`config.mk`:
```
export PLATFORM = ihp-sg13g2
export DESIGN_NAME = cdb_driver
export DESIGN_NICKNAME = d
export VERILOG_FILES = /design/src/rtl/cdb_driver.sv
export SDC_FILE = /design/constraint.sdc
export NUM_CORES = 1
export LEC_CHECK = 0
export BUFFER_PORTS_ARGS = -buffer_cell sg13g2_buf_2
export CAP_MARGIN = 10
export CORE_MARGIN = 20
export CORE_UTILIZATION = 56
export DETAILED_ROUTE_END_ITERATION = 6
export HOLD_SLACK_MARGIN = 0.08
export PLACE_DENSITY = 0.86
export SLEW_MARGIN = 20
export SYNTH_ARGS = -nofsm -noshare
export SYNTH_HDL_FRONTEND = slang
export SYNTH_SLANG_ARGS = --single-unit
```
`constraint.sdc`:
```
create_clock -name CLK -period 4.2 [get_ports CLK]
set_clock_uncertainty 0.1 [all_clocks]
set_input_delay 0.42 -clock CLK [delete_from_list [all_inputs] [get_ports CLK]]
set_output_delay 0.42 -clock CLK [all_outputs]
set_load 0.03 [all_outputs]
```
`src/rtl/cdb_driver.sv`:
```
// CDB producer: four lanes, each a two-source round-robin front end over a FIFO.
// Optional macro CDB_BYPASS_EN lets a result into an empty lane skip the FIFO.
module cdb_driver #(
    parameter int DEPTH = 4
) (
    input  logic         CLK,
    input  logic         Reset,
    input  logic         Flush,
    input  logic [7:0]   in_valid,
    input  logic [23:0]  in_tag,
    input  logic [255:0] in_value,
    input  logic [7:0]   in_wb,
    output logic [7:0]   in_ready,
    output logic [147:0] CDB,
    output logic         DP_WriteBack,
    output logic         MEM_WriteBack
);
    localparam int PW = $clog2(DEPTH);
    localparam int CW = PW + 1;

    logic [3:0] wb_all;
    logic       unused_wb;

    assign CDB[147:144]  = 4'b0;
    assign DP_WriteBack  = wb_all[0];
    assign MEM_WriteBack = wb_all[1];
    assign unused_wb     = ^wb_all[3:2];

    for (genvar l = 0; l < 4; l++) begin : g_lane
        localparam int SA = 2 * l;
        localparam int SB = 2 * l + 1;

        // entry layout: {wb, value[31:0], tag[2:0]}
        logic [35:0]   mem [DEPTH];
        logic [PW-1:0] rd_ptr;
        logic [PW-1:0] wr_ptr;
        logic [CW-1:0] count;
        logic [CW-1:0] free;
        logic          rr;
        logic [35:0]   cdb_q;
        logic          wb_q;

        logic [35:0] ent_a, ent_b, f_d, s_d;
        logic [35:0] e0, e1, q0, q1, head, bc_data;
        logic        rdy_a, rdy_b, xa, xb;
        logic        f_v, s_v, e0_v, e1_v;
        logic        q0_v, q1_v, bc_valid, pop;
        logic [1:0]  n_enq;

        assign ent_a = {in_wb[SA], in_value[32*SA +: 32], in_tag[3*SA +: 3]};
        assign ent_b = {in_wb[SB], in_value[32*SB +: 32], in_tag[3*SB +: 3]};
        assign head  = mem[rd_ptr];

        always_comb begin
            free  = CW'(DEPTH) - count;
            rdy_a = 1'b0;
            rdy_b = 1'b0;
            if (!Flush) begin
                if (free >= CW'(2)) begin
                    rdy_a = 1'b1;
                    rdy_b = 1'b1;
                end else if (free == CW'(1)) begin
                    rdy_a = !rr;
                    rdy_b = rr;
                end
            end
            xa = in_valid[SA] & rdy_a;
            xb = in_valid[SB] & rdy_b;

            // order the accepted results: priority source first
            f_v  = rr ? xb : xa;
            f_d  = rr ? ent_b : ent_a;
            s_v  = rr ? xa : xb;
            s_d  = rr ? ent_a : ent_b;
            e0_v = f_v | s_v;
            e0   = f_v ? f_d : s_d;
            e1_v = f_v & s_v;
            e1   = s_d;

            pop      = (count != '0);
            bc_valid = pop;
            bc_data  = head;
            q0_v     = e0_v;
            q0       = e0;
            q1_v     = e1_v;
            q1       = e1;
`ifdef CDB_BYPASS_EN
            if (count == '0) begin
                bc_valid = e0_v;
                bc_data  = e0;
                q0_v     = e1_v;
                q0       = e1;
                q1_v     = 1'b0;
            end
`endif
            n_enq = {1'b0, q0_v} + {1'b0, q1_v};
        end

        always_ff @(posedge CLK or posedge Reset) begin
            if (Reset) begin
                count  <= '0;
                rd_ptr <= '0;
                wr_ptr <= '0;
                rr     <= 1'b0;
                cdb_q  <= '0;
                wb_q   <= 1'b0;
            end else if (Flush) begin
                count  <= '0;
                rd_ptr <= '0;
                wr_ptr <= '0;
                rr     <= 1'b0;
                cdb_q  <= '0;
                wb_q   <= 1'b0;
            end else begin
                count  <= count + CW'(n_enq) - CW'(pop);
                rd_ptr <= rd_ptr + PW'(pop);
                wr_ptr <= wr_ptr + PW'(n_enq);
                rr     <= rr ^ f_v;
                cdb_q  <= bc_valid ? {bc_data[34:3], 1'b1, bc_data[2:0]} : '0;
                wb_q   <= bc_valid & bc_data[35];
            end
        end

        always_ff @(posedge CLK) begin
            if (q0_v)
                mem[wr_ptr] <= q0;
            if (q1_v)
                mem[wr_ptr + PW'(1)] <= q1;
        end

        assign in_ready[SA]    = rdy_a;
        assign in_ready[SB]    = rdy_b;
        assign CDB[36*l +: 36] = cdb_q;
        assign wb_all[l]       = wb_q;
    end

endmodule

```
==> out/qor.txt, run 1 <==
initial core utilization: 57.1%
Ant. Diodes: 0
Post-Route WL: 151 mm
cell count of the worst reg-to-reg path: 10
vias in the first global route: 30500
CP Cell Sequence: dlygate4sd3_1 -> buf_2 -> nor2b_1 -> o21ai_1 -> buf_1 -> nor4_1 -> buf_1 -> buf_1 -> buf_1 -> buf_1 -> a22oi_1 -> nand2_1
tap cells: 0
# IOs: 457
MaxCap Viol Count: 0
HPWL Detailed: 114 mm
crit-path max FO: 8
min Tclk post-route: 2.91 ns
clock net sink count: 746
RR Startpoint: g_lane[3].count[2]
max incr delay on CP: 0.57 ns
Worst Hold Launch: g_lane[2].mem[0][9]
class of the worst hold path: reg2reg
Post-synth top flop: dfrbpq_1
Die W: 402 um
die area: 161000 um2
Yosys Warn Count: 1
mapped cell area: 73200 um2
WS Path Type: in2reg
Peak VDD IR: 5.94 mV
Die H: 402 um
Pre-Repair DR Iteration Count: 4
Routed WL per cell: 32.9 um
fraction of layout cells with a size suffix above 1: 13.1%
fmax: 0.344 GHz
TritonCTS Buffers: 111
post-layout util: 65.6%
Slew @ Worst Pin: 0.896 ns
vias: 29700
endpoint class of the critical path: flip-flop
slowest stage cell, crit path: nor4_1
Hold EP: g_lane[2].mem[0][9]
worst skew pair latency: 0.35 ns
cell count after synthesis: 3431
gpl congestion: 0.544
LEAKAGE: 3410 nW
Clk pin slew, worst setup/hold paths: 0.02 ns
P per Cell Area: 284 nW/um2
first-pass GRT wire length: 228 mm
R2R setup slack: 1.58 ns
most used cell, CP: buf_1
Req. time, crit path: 4.33 ns
Pins Over Slew Limit: 0
Overall Global Routing Usage: 11.9%
Final ANT Viol Nets: 0
Slew HR: 64.3%
final instance area: 84100 um2
number of synthesized register bits: 746
Syn Area/Cell: 21.3 um2
register area share after synthesis: 49.9%
DRC viols: 0
H-Tree Depth: 4
Final Cycle Share: 69.3%
TritonCTS clock tree: done
max-fanout violation count: 1
Nets: 4894
post-DR vias/cell: 6.46
standard-cell rows: 94
worst path arrival time: 3.03 ns
violations in the final reports: fanout limit
Final setup viols: 0
area growth from synthesis to final layout: 14.9%
grt ovf: 0
initial antenna violation count: 6
Worst Hold Path Cells: 2
post-cts sizing count: 0
Hold Vio Cnt, Final: 0
Cell variety after synth: 39
placed cell areas: 78900 um2
Reg-to-Reg End: g_lane[3].mem[2][10]
largest net degree at the start of global routing: 17
clk buf depth: 3
Starting DRT DRC Count: 1877
core area: 128000 um2
status: finished, violations left
port buffer count: 448
Root Buffer: buf_16
critical path startpoint category: primary input
RSZ-0062 raised after global routing: no
Sum Neg Setup Slack: 0 ns
state kept, by name, summed over array words and instances (netlist names):
signal         cells
g_lane.mem       568
g_lane.cdb_q     144
g_lane.count      12
g_lane.rd_ptr      8
g_lane.wr_ptr      8
g_lane.rr          4
DP_WriteBack       1
MEM_WriteBack      1
where the power goes:
| group | internal [mW] | switching (mW) | total [mW] |
|---|---|---|---|
| clock network | 3.94 | 2.08 | 6.02 |
| logic | 2.08 | 1.88 | 3.95 |
| registers | 13.0 | 0.895 | 13.9 |
| total | 19.1 | 4.85 | 23.9 |
Yosys cell counts, drive strengths merged (3+ instances only):
cell / n / area share [%]
mux2: 712 / 18
nand4: 7 / 0.10
dfrbpq: 746 / 50
buf: 325 / 6.9
a21o: 3 / 0.052
a221oi: 30 / 0.60
nor2b: 23 / 0.29
inv: 188 / 1.4
nor3: 41 / 0.63
or3: 4 / 0.069
and4: 4 / 0.079
nor4: 9 / 0.13
nand3b: 3 / 0.052
a22oi: 327 / 4.8
nand2: 356 / 3.6
mux4: 142 / 7.4
or2: 6 / 0.074
and3: 3 / 0.052
nand3: 4 / 0.050
nand2b: 14 / 0.18
nor2: 109 / 1.1
o21ai: 182 / 2.3
a21oi: 17 / 0.23
and2: 159 / 2.0
xnor2: 13 / 0.26
cell type report:
cell class	instances	area, um2
Fill cell	5615	44200
Tie cell	572	4150
Timing Repair Buffer	806	6680
Clock buffer	114	5170
Sequential cell	746	36500
Inverter	188	1030
Multi-Input combinational cell	2170	30500
critical path, delay by kind of cell:
kind,cells,cell delay (ns)
AO/OA/AOI/OAI,2,0.31
buffers and inverters,7,1.56
AND/OR/NAND/NOR,3,0.73
layer usage:
metal   share of wire (%)  vias up  wire, um  track usage [%]
Metal5               0.37        -       564            0.127
Metal4                4.8       30      7200            0.581
Metal3                 42     1063     63000             17.9
Metal2                 53    13900     80600             30.3
Metal1                  -    14700         -                -
worst max-delay path by stage:
stage	from	endpoint	cells after the start	slack [ns]
final	Flush	g_lane[3].mem[2][10]	12	1.29
after global routing	Flush	g_lane[3].mem[2][10]	12	1.16
after CTS	Flush	g_lane[3].mem[1][11]	12	1.35
after detailed placement	Flush	g_lane[3].mem[1][11]	11	1.33
after global placement	Flush	g_lane[3].mem[1][6]	11	1.39
after floorplan	Reset	DP_WriteBack	1	0.45
placed cells by master (no fill, tap or decap), types with 23 or more instances in the layout:
cell and n:
a22oi_1 327, dfrbpq_1 746, o21ai_1 182, nor2_1 96, tiehi 568, a221oi_1 30, nor2b_1 23, mux4_1 142
buf_16 114, nand2_1 351, mux2_1 712, buf_1 354, nor3_1 29, inv_1 187, buf_2 451, and2_1 156
through the flow:
stage	std cells	hold WS, ns	power, mW	worst slack, ns
after floorplan	4001	0.160	16.8	0.449
after global placement	4481	0.170	17.6	1.39
after detailed placement	4481	0.173	17.8	1.33
after CTS	4596	0.137	23.9	1.35
after global routing	4596	0.129	24.7	1.16
final	4596	0.179	23.9	1.29
kinds of logic after synthesis:
family,after synthesis,share of synthesized area [%]
buffers and inverters,513,8.33
DFF,746,49.9
AOI/OAI and AO/OA,559,7.98
and+or+nand+nor,742,8.39
xor gates and xnor gates,15,0.298
other,2,0.0198
muxes,854,25.0
what timing repair did:
action | 4_1_cts | 5_1_grt
endpoints found under the hold margin | 1 | 0
setup buffers | 0 | 0
hold buffers | 1 | 0
No activity file was read; power rests on OpenSTA's default activity.
==> run 2, diff against run 1 <==
Settings changed: CORE_UTILIZATION 56 to 54, PLACE_DENSITY 0.86 to 0.87.
Clock period 4.2 ns to 2.4 ns, I/O delays scaled along.
==> run 2 against run 1 <==
  * The flow finishes with violations (fanout limit, setup timing)
  * Combinational power up 110%
  * Clock power grew 81%
  * Cell count rose by 11%
  * Sequential power rose by 78%
  * Wire length increased by 35%
  * Clock-buffer cell count stayed put
  * Via count rose by 24%
  * Hold slack gained 0.0025 ns
==> out/qor.txt, run 2 (same netlist as run 1, synthesis figures left out) <==
commonest non-fill, non-tap cells in the layout: 746 x dfrbpq_1, 710 x mux2_1, 568 x tiehi (was 746 x dfrbpq_1, 712 x mux2_1, 568 x tiehi)
min Tclk post-route: 2.49 ns
standard-cell rows: 96 (was 94)
Req. time, crit path: 2.51 ns (was 4.33 ns)
violations in the final reports: fanout limit, setup timing (was fanout limit)
TritonCTS clock tree: done (unchanged)
post-route worst setup slack: -0.0915 ns (was 1.29 ns)
Final ANT Viol Nets: 0 (unchanged)
Slew @ Worst Pin: 0.616 ns (was 0.896 ns)
port buffer count: 448 (unchanged)
TritonCTS Buffers: 111 (unchanged)
max incr delay on CP: 0.43 ns (was 0.57 ns)
area growth from synthesis to final layout: 26.1% (was 14.9%)
Routed WL per cell: 40.1 um (was 32.9 um)
Die W: 408 um (was 402 um)
HPWL Detailed: 118 mm (was 114 mm)
Largest register FFs: 568 (unchanged)
Clk pin slew, worst setup/hold paths: 0.03 ns (was 0.02 ns)
Starting DRT DRC Count: 4170 (was 1877)
Die H: 408 um (was 402 um)
FILL cells: 5077 (was 5615)
Post-Route WL: 204 mm (was 151 mm)
Nets: 5396 (was 4894)
worst slack, placed: 0.199 ns (was 1.33 ns)
Overall Global Routing Usage: 13.2% (was 11.9%)
status: finished, violations left (unchanged)
gpl congestion: 0.551 (was 0.544)
WS Path Type: in2reg (unchanged)
Hold Vio Cnt, Final: 0 (unchanged)
Peak VDD IR: 8.21 mV (was 5.94 mV)
Slew HR: 75.4% (was 64.3%)
H-Tree Depth: 4 (unchanged)
tap cells: 0 (unchanged)
grt ovf: 0 (unchanged)
slowest stage cell, crit path: dlygate4sd3_1 (was nor4_1)
class of the worst hold path: reg2reg (unchanged)
die area: 167000 um2 (was 161000 um2)
DRC viols: 0 (unchanged)
Pre-Repair DR Iteration Count: 5 (was 4)
clk buf depth: 3 (unchanged)
Multi-input gate area: 30600 um2 (was 30500 um2)
post-DR vias/cell: 7.19 (was 6.46)
Root Buffer: buf_16 (unchanged)
Final Cycle Share: 104%
Sum Neg Setup Slack: -0.446 ns (was 0 ns)
most common cell after layout, fill and taps aside: dfrbpq_1 (unchanged)
clock net sink count: 746 (unchanged)
# IOs: 457 (unchanged)
fraction of layout cells with a size suffix above 1: 13.1% (about the same)
LEAKAGE: 3480 nW (was 3410 nW)
CP Cell Sequence: dlygate4sd3_1 -> buf_2 -> buf_1 -> nand2b_1 -> a221oi_1 -> nor2_1 -> nor2b_2 -> buf_1 -> a22oi_1 -> dlygate4sd3_1 -> nand2_1 (was dlygate4sd3_1 -> buf_2 -> nor2b_1 -> o21ai_1 -> buf_1 -> nor4_1 -> buf_1 -> buf_1 -> buf_1 -> buf_1 -> a22oi_1 -> nand2_1)
Top Registers: g_lane.mem x568, g_lane.cdb_q x144, g_lane.count x12 (unchanged)
initial antenna violation count: 5 (was 6)
Largest Register: g_lane.mem (unchanged)
worst path arrival time: 2.60 ns (was 3.03 ns)
Pins Over Slew Limit: 0 (unchanged)
max-fanout violation count: 1 (unchanged)
sequential standard cell area: 36500 um2 (unchanged)
vias: 36700 (was 29700)
P per Cell Area: 475 nW/um2 (was 284 nW/um2)
worst skew pair latency: 0.38 ns (was 0.35 ns)
Ant. Diodes: 0 (unchanged)
critical path startpoint category: primary input (unchanged)
largest net degree at the start of global routing: 17 (unchanged)
core area: 133000 um2 (was 128000 um2)
initial core utilization: 54.9% (was 57.1%)
fmax: 0.401 GHz
Final setup viols: 21 (was 0)
crit-path max FO: 8 (unchanged)
endpoint class of the critical path: flip-flop (unchanged)
vias in the first global route: 32400 (was 30500)
Critical path buffers and inverters: 5 (was 7)
MaxCap Viol Count: 0 (unchanged)
first-pass GRT wire length: 257 mm (was 228 mm)
family with the most delay on the worst path: buffers and inverters (unchanged)
-- run 2: cell count changes in the layout (fill, tap and decap cells not counted), moves of 2 or more --
| cell | change |
|---|---|
| dlygate4sd3_1 | +457 |
| buf_2 | +40 |
| buf_1 | -15 |
| buf_8 | +13 |
| buf_4 | +7 |
| mux2_1 | -2 |
| mux2_2 | +2 |
-- run 2: final timing paths --
path	start	to	slack, ns	depth (start not counted)
min	g_lane[3].mem[1][6]	g_lane[3].mem[1][6]	0.18	2
min reg2reg	g_lane[3].mem[1][6]	g_lane[3].mem[1][6]	0.18	2
max reg2reg	g_lane[2].rr	g_lane[2].mem[2][29]	0.02	9
max	Flush	g_lane[2].mem[2][29]	-0.09	11
max in group asynchronous	Reset	g_lane[2].cdb_q[1]	0.78	6
min in group asynchronous	Reset	g_lane[3].cdb_q[35]	0.58	3
-- run 2: where the power goes --
part           internal, mW  switching, mW  total (mW)
combinational          4.22           3.99        8.21
clock                  6.90           3.97        10.9
sequential             22.8           1.91        24.7
-- run 2: layout make-up --
type                            count  share of cell area, %
Sequential cell                   746                   39.6
Multi-Input combinational cell   2170                   33.1
Timing Repair Buffer             1308                   16.0
Clock buffer                      114                   5.61
Tie cell                          572                   4.50
Inverter                          188                   1.11
-- run 2: repair_timing --
action / 4_1_cts / 5_1_grt
gates resized for setup: 0 / 7
setup endpoints to repair: 0 / 9
setup buffers: 0 / 3
hold buffers: 243 / 215
endpoints found under the hold margin: 224 / 240
-- run 2: tightest hold or removal path: stages, from the launching register on --
cell and delay, ns:
dfrbpq_1 0.17, nand2_1 0.03, nand2_1 0.04
-- run 2: per-stage QoR --
| stage | cell area [um2] | total power, mW | instances | hold slack, ns | utilization, % |
|---|---|---|---|---|---|
| final | 92300 | 43.8 | 5098 | 0.181 | 69.1 |
| after global routing | 92300 | 44.9 | 5098 | 0.0204 | 69.1 |
| after CTS | 88700 | 42.3 | 4880 | 0.0800 | 66.5 |
| after detailed placement | 79600 | 31.3 | 4523 | 0.173 | 59.6 |
| after global placement | 79600 | 30.9 | 4523 | 0.169 | 59.6 |
| after floorplan | 77300 | 29.4 | 4001 | 0.160 | - |
-- run 2: per-layer routing --
metal | wire, um | vias to the layer above | track usage [%]
Metal4 | 27500 | 92 | 1.14
Metal3 | 73900 | 3198 | 18.3
Metal2 | 102000 | 17600 | 35.0
Metal5 | 716 | - | 0.0143
Metal1 | - | 15700 | -
==> run 3, diff against run 2 <==
Settings changed: CORE_UTILIZATION 54 to 56, PLACE_DENSITY 0.87 to 0.86.
Clock period 2.4 ns to 3.02 ns, I/O delays scaled along.
==> run 3 against run 2 <==
  * The run ends with fanout limit unresolved
  * Cell count decreased by 8.3%
  * Clock power shrank 23%
  * Register-to-register slack gained 0.57 ns
  * Total power shrank 24%
  * Non-clock buffer count down 423
  * Cell area down 7.6%
==> out/qor.txt, run 3 (same netlist as run 1, synthesis figures left out) <==
status: finished, violations left (unchanged)
family with the most delay on the worst path: buffers and inverters (unchanged)
class of the worst hold path: in2reg (was reg2reg)
gpl congestion: 0.554 (was 0.551)
most common cell after layout, fill and taps aside: dfrbpq_1 (unchanged)
dpl cells: 4504 (was 4523)
die area: 161000 um2 (was 167000 um2)
P per Cell Area: 392 nW/um2 (was 475 nW/um2)
initial core utilization: 57.1% (was 54.9%)
Die H: 402 um (was 408 um)
HPWL Detailed: 116 mm (was 118 mm)
initial antenna violation count: 6 (was 5)
most used cell, CP: buf_2
grt ovf: 0 (unchanged)
clock net sink count: 746 (unchanged)
Slew HR: 69.7% (was 75.4%)
fraction of layout cells with a size suffix above 1: 13.4% (was 13.1%)
TritonCTS clock tree: done (unchanged)
tap cells: 0 (unchanged)
commonest non-fill, non-tap cells in the layout: 746 x dfrbpq_1, 712 x mux2_1, 568 x tiehi (was 746 x dfrbpq_1, 710 x mux2_1, 568 x tiehi)
LEAKAGE: 3380 nW (was 3480 nW)
clk buf depth: 3 (unchanged)
sequential share of power: 58.1% (was 56.4%)
Final Cycle Share: 94.1%
Largest Register: g_lane.mem (unchanged)
Starting DRT DRC Count: 2099 (was 4170)
Sum Neg Setup Slack: 0 ns (was -0.446 ns)
min Tclk post-route: 2.84 ns
Root Buffer: buf_16 (unchanged)
H-Tree Depth: 4 (unchanged)
largest net degree at the start of global routing: 17 (unchanged)
Pre-Repair DR Iteration Count: 5 (unchanged)
Routed WL per cell: 33.3 um (was 40.1 um)
vias in the first global route: 30800 (was 32400)
critical path startpoint category: primary input (unchanged)
TritonCTS Buffers: 111 (unchanged)
Slew @ Worst Pin: 0.759 ns (was 0.616 ns)
Top Registers: g_lane.mem x568, g_lane.cdb_q x144, g_lane.count x12 (unchanged)
Final ANT Viol Nets: 0 (unchanged)
WS Path Type: in2reg (unchanged)
violations in the final reports: fanout limit (was fanout limit, setup timing)
crit-path max FO: 8 (unchanged)
Final setup viols: 0 (was 21)
port buffer count: 448 (unchanged)
max incr delay on CP: 0.40 ns (was 0.43 ns)
switch share: 20.5% (was 22.5%)
post-cts sizing count: 0 (unchanged)
worst skew pair latency: 0.34 ns (was 0.38 ns)
post-route insts no fill: 4675 (was 5098)
DRC viols: 0 (unchanged)
fmax: 0.352 GHz
MaxCap Viol Count: 0 (unchanged)
Die W: 402 um (was 408 um)
endpoint class of the critical path: flip-flop (unchanged)
post-DR vias/cell: 6.48 (was 7.19)
Ant. Diodes: 0 (unchanged)
FILL cells: 5450 (was 5077)
Hold Vio Cnt, Final: 0 (unchanged)
area growth from synthesis to final layout: 16.5% (was 26.1%)
Overall Global Routing Usage: 12.2% (was 13.2%)
CP Cell Sequence: dlygate4sd3_1 -> buf_2 -> buf_2 -> buf_2 -> nand2b_1 -> a21o_1 -> a21oi_1 -> mux2_1 -> buf_2 -> buf_1 -> mux2_1 -> dlygate4sd3_1 -> mux2_1 (was dlygate4sd3_1 -> buf_2 -> buf_1 -> nand2b_1 -> a221oi_1 -> nor2_1 -> nor2b_2 -> buf_1 -> a22oi_1 -> dlygate4sd3_1 -> nand2_1)
Post-Route WL: 156 mm (was 204 mm)
slowest stage cell, crit path: dlygate4sd3_1 (unchanged)
first-pass GRT wire length: 233 mm (was 257 mm)
# IOs: 457 (unchanged)
Clk pin slew, worst setup/hold paths: 0.03 ns (about the same)
sw power: 6.84 mW (was 9.87 mW)
Peak VDD IR: 9.73 mV (was 8.21 mV)
vias: 30300 (was 36700)
Clk network pwr share: 25.1% (was 24.8%)
standard-cell rows: 94 (was 96)
Critical path buffers and inverters: 7 (was 5)
RSZ-0062 raised after global routing: no
Pins Over Slew Limit: 0 (unchanged)
max-fanout violation count: 1 (unchanged)
Largest register FFs: 568 (unchanged)
Nets: 4973 (was 5396)
worst path arrival time: 2.98 ns (was 2.60 ns)
core area: 128000 um2 (was 133000 um2)
Internal Power: 26.6 mW (was 33.9 mW)
power share of the combinational group: 16.8% (was 18.7%)
Req. time, crit path: 3.15 ns (was 2.51 ns)
run 3: area by class of cell:
class	instances	area [um2]	area share [%]
Timing Repair Buffer	885	7850	9.20
Inverter	188	1030	1.20
Sequential cell	746	36500	42.9
Tie cell	572	4150	4.87
Multi-Input combinational cell	2170	30500	35.8
Clock buffer	114	5170	6.06
run 3: worst register-to-register path: cells and delay by family (launching register included):
family	cells	stage delay, ns
DFF	1	0.23
muxes	2	0.28
buffers and inverters	3	0.80
and+or+nand+nor	4	0.89
run 3: power by group through the flow:
stage | Sequential [mW] | Combinational [mW] | Clock [mW]
after global placement | 19.3 | 5.20 | 0
after floorplan | 19.2 | 4.17 | 0
after CTS | 19.4 | 5.53 | 8.41
final | 19.4 | 5.60 | 8.40
after global routing | 19.6 | 6.07 | 8.76
after detailed placement | 19.5 | 5.39 | 0
run 3: path summary, 6_finish.rpt:
check                               startpoint                    to  slack (ns)  cells past startpoint
max                                      Flush   g_lane[1].mem[3][7]        0.18                     13
min                              in_value[228]   g_lane[3].mem[3][7]        0.16                      3
max reg2reg                 g_lane[3].count[0]  g_lane[3].mem[3][18]        0.59                      9
min reg2reg                g_lane[3].mem[1][6]   g_lane[3].mem[1][6]        0.18                      2
max in group asynchronous                Reset    g_lane[0].cdb_q[2]        1.83                      6
min in group asynchronous                Reset    g_lane[3].cdb_q[2]        0.34                      3
run 3: repair_timing:
item / CTS / global route
hold buffers: 53 / 4
hold endpoints to repair: 32 / 3
setup buffers: 0 / 0
run 3: per-layer routing:
| layer | track usage (%) | vias up | wire, um |
|---|---|---|---|
| Metal5 | 0 | - | 188 |
| Metal3 | 18.2 | 1242 | 64400 |
| Metal4 | 0.360 | 20 | 8130 |
| Metal2 | 31.4 | 14200 | 82900 |
| Metal1 | - | 14900 | - |
run 3: stage by stage:
step | total power, mW | setup slack (ns) | utilization (%) | hold slack [ns] | instance area (um2)
global placement | 24.5 | 0.557 | 61.7 | 0.169 | 79200
finish | 33.4 | 0.177 | 66.5 | 0.160 | 85300
floorplan | 23.3 | 0.872 | - | 0.160 | 77300
global route | 34.5 | 0.117 | 66.5 | 0.0792 | 85300
detailed placement | 24.8 | 0.453 | 61.7 | 0.173 | 79200
CTS | 33.3 | 0.277 | 66.4 | 0.0805 | 85200
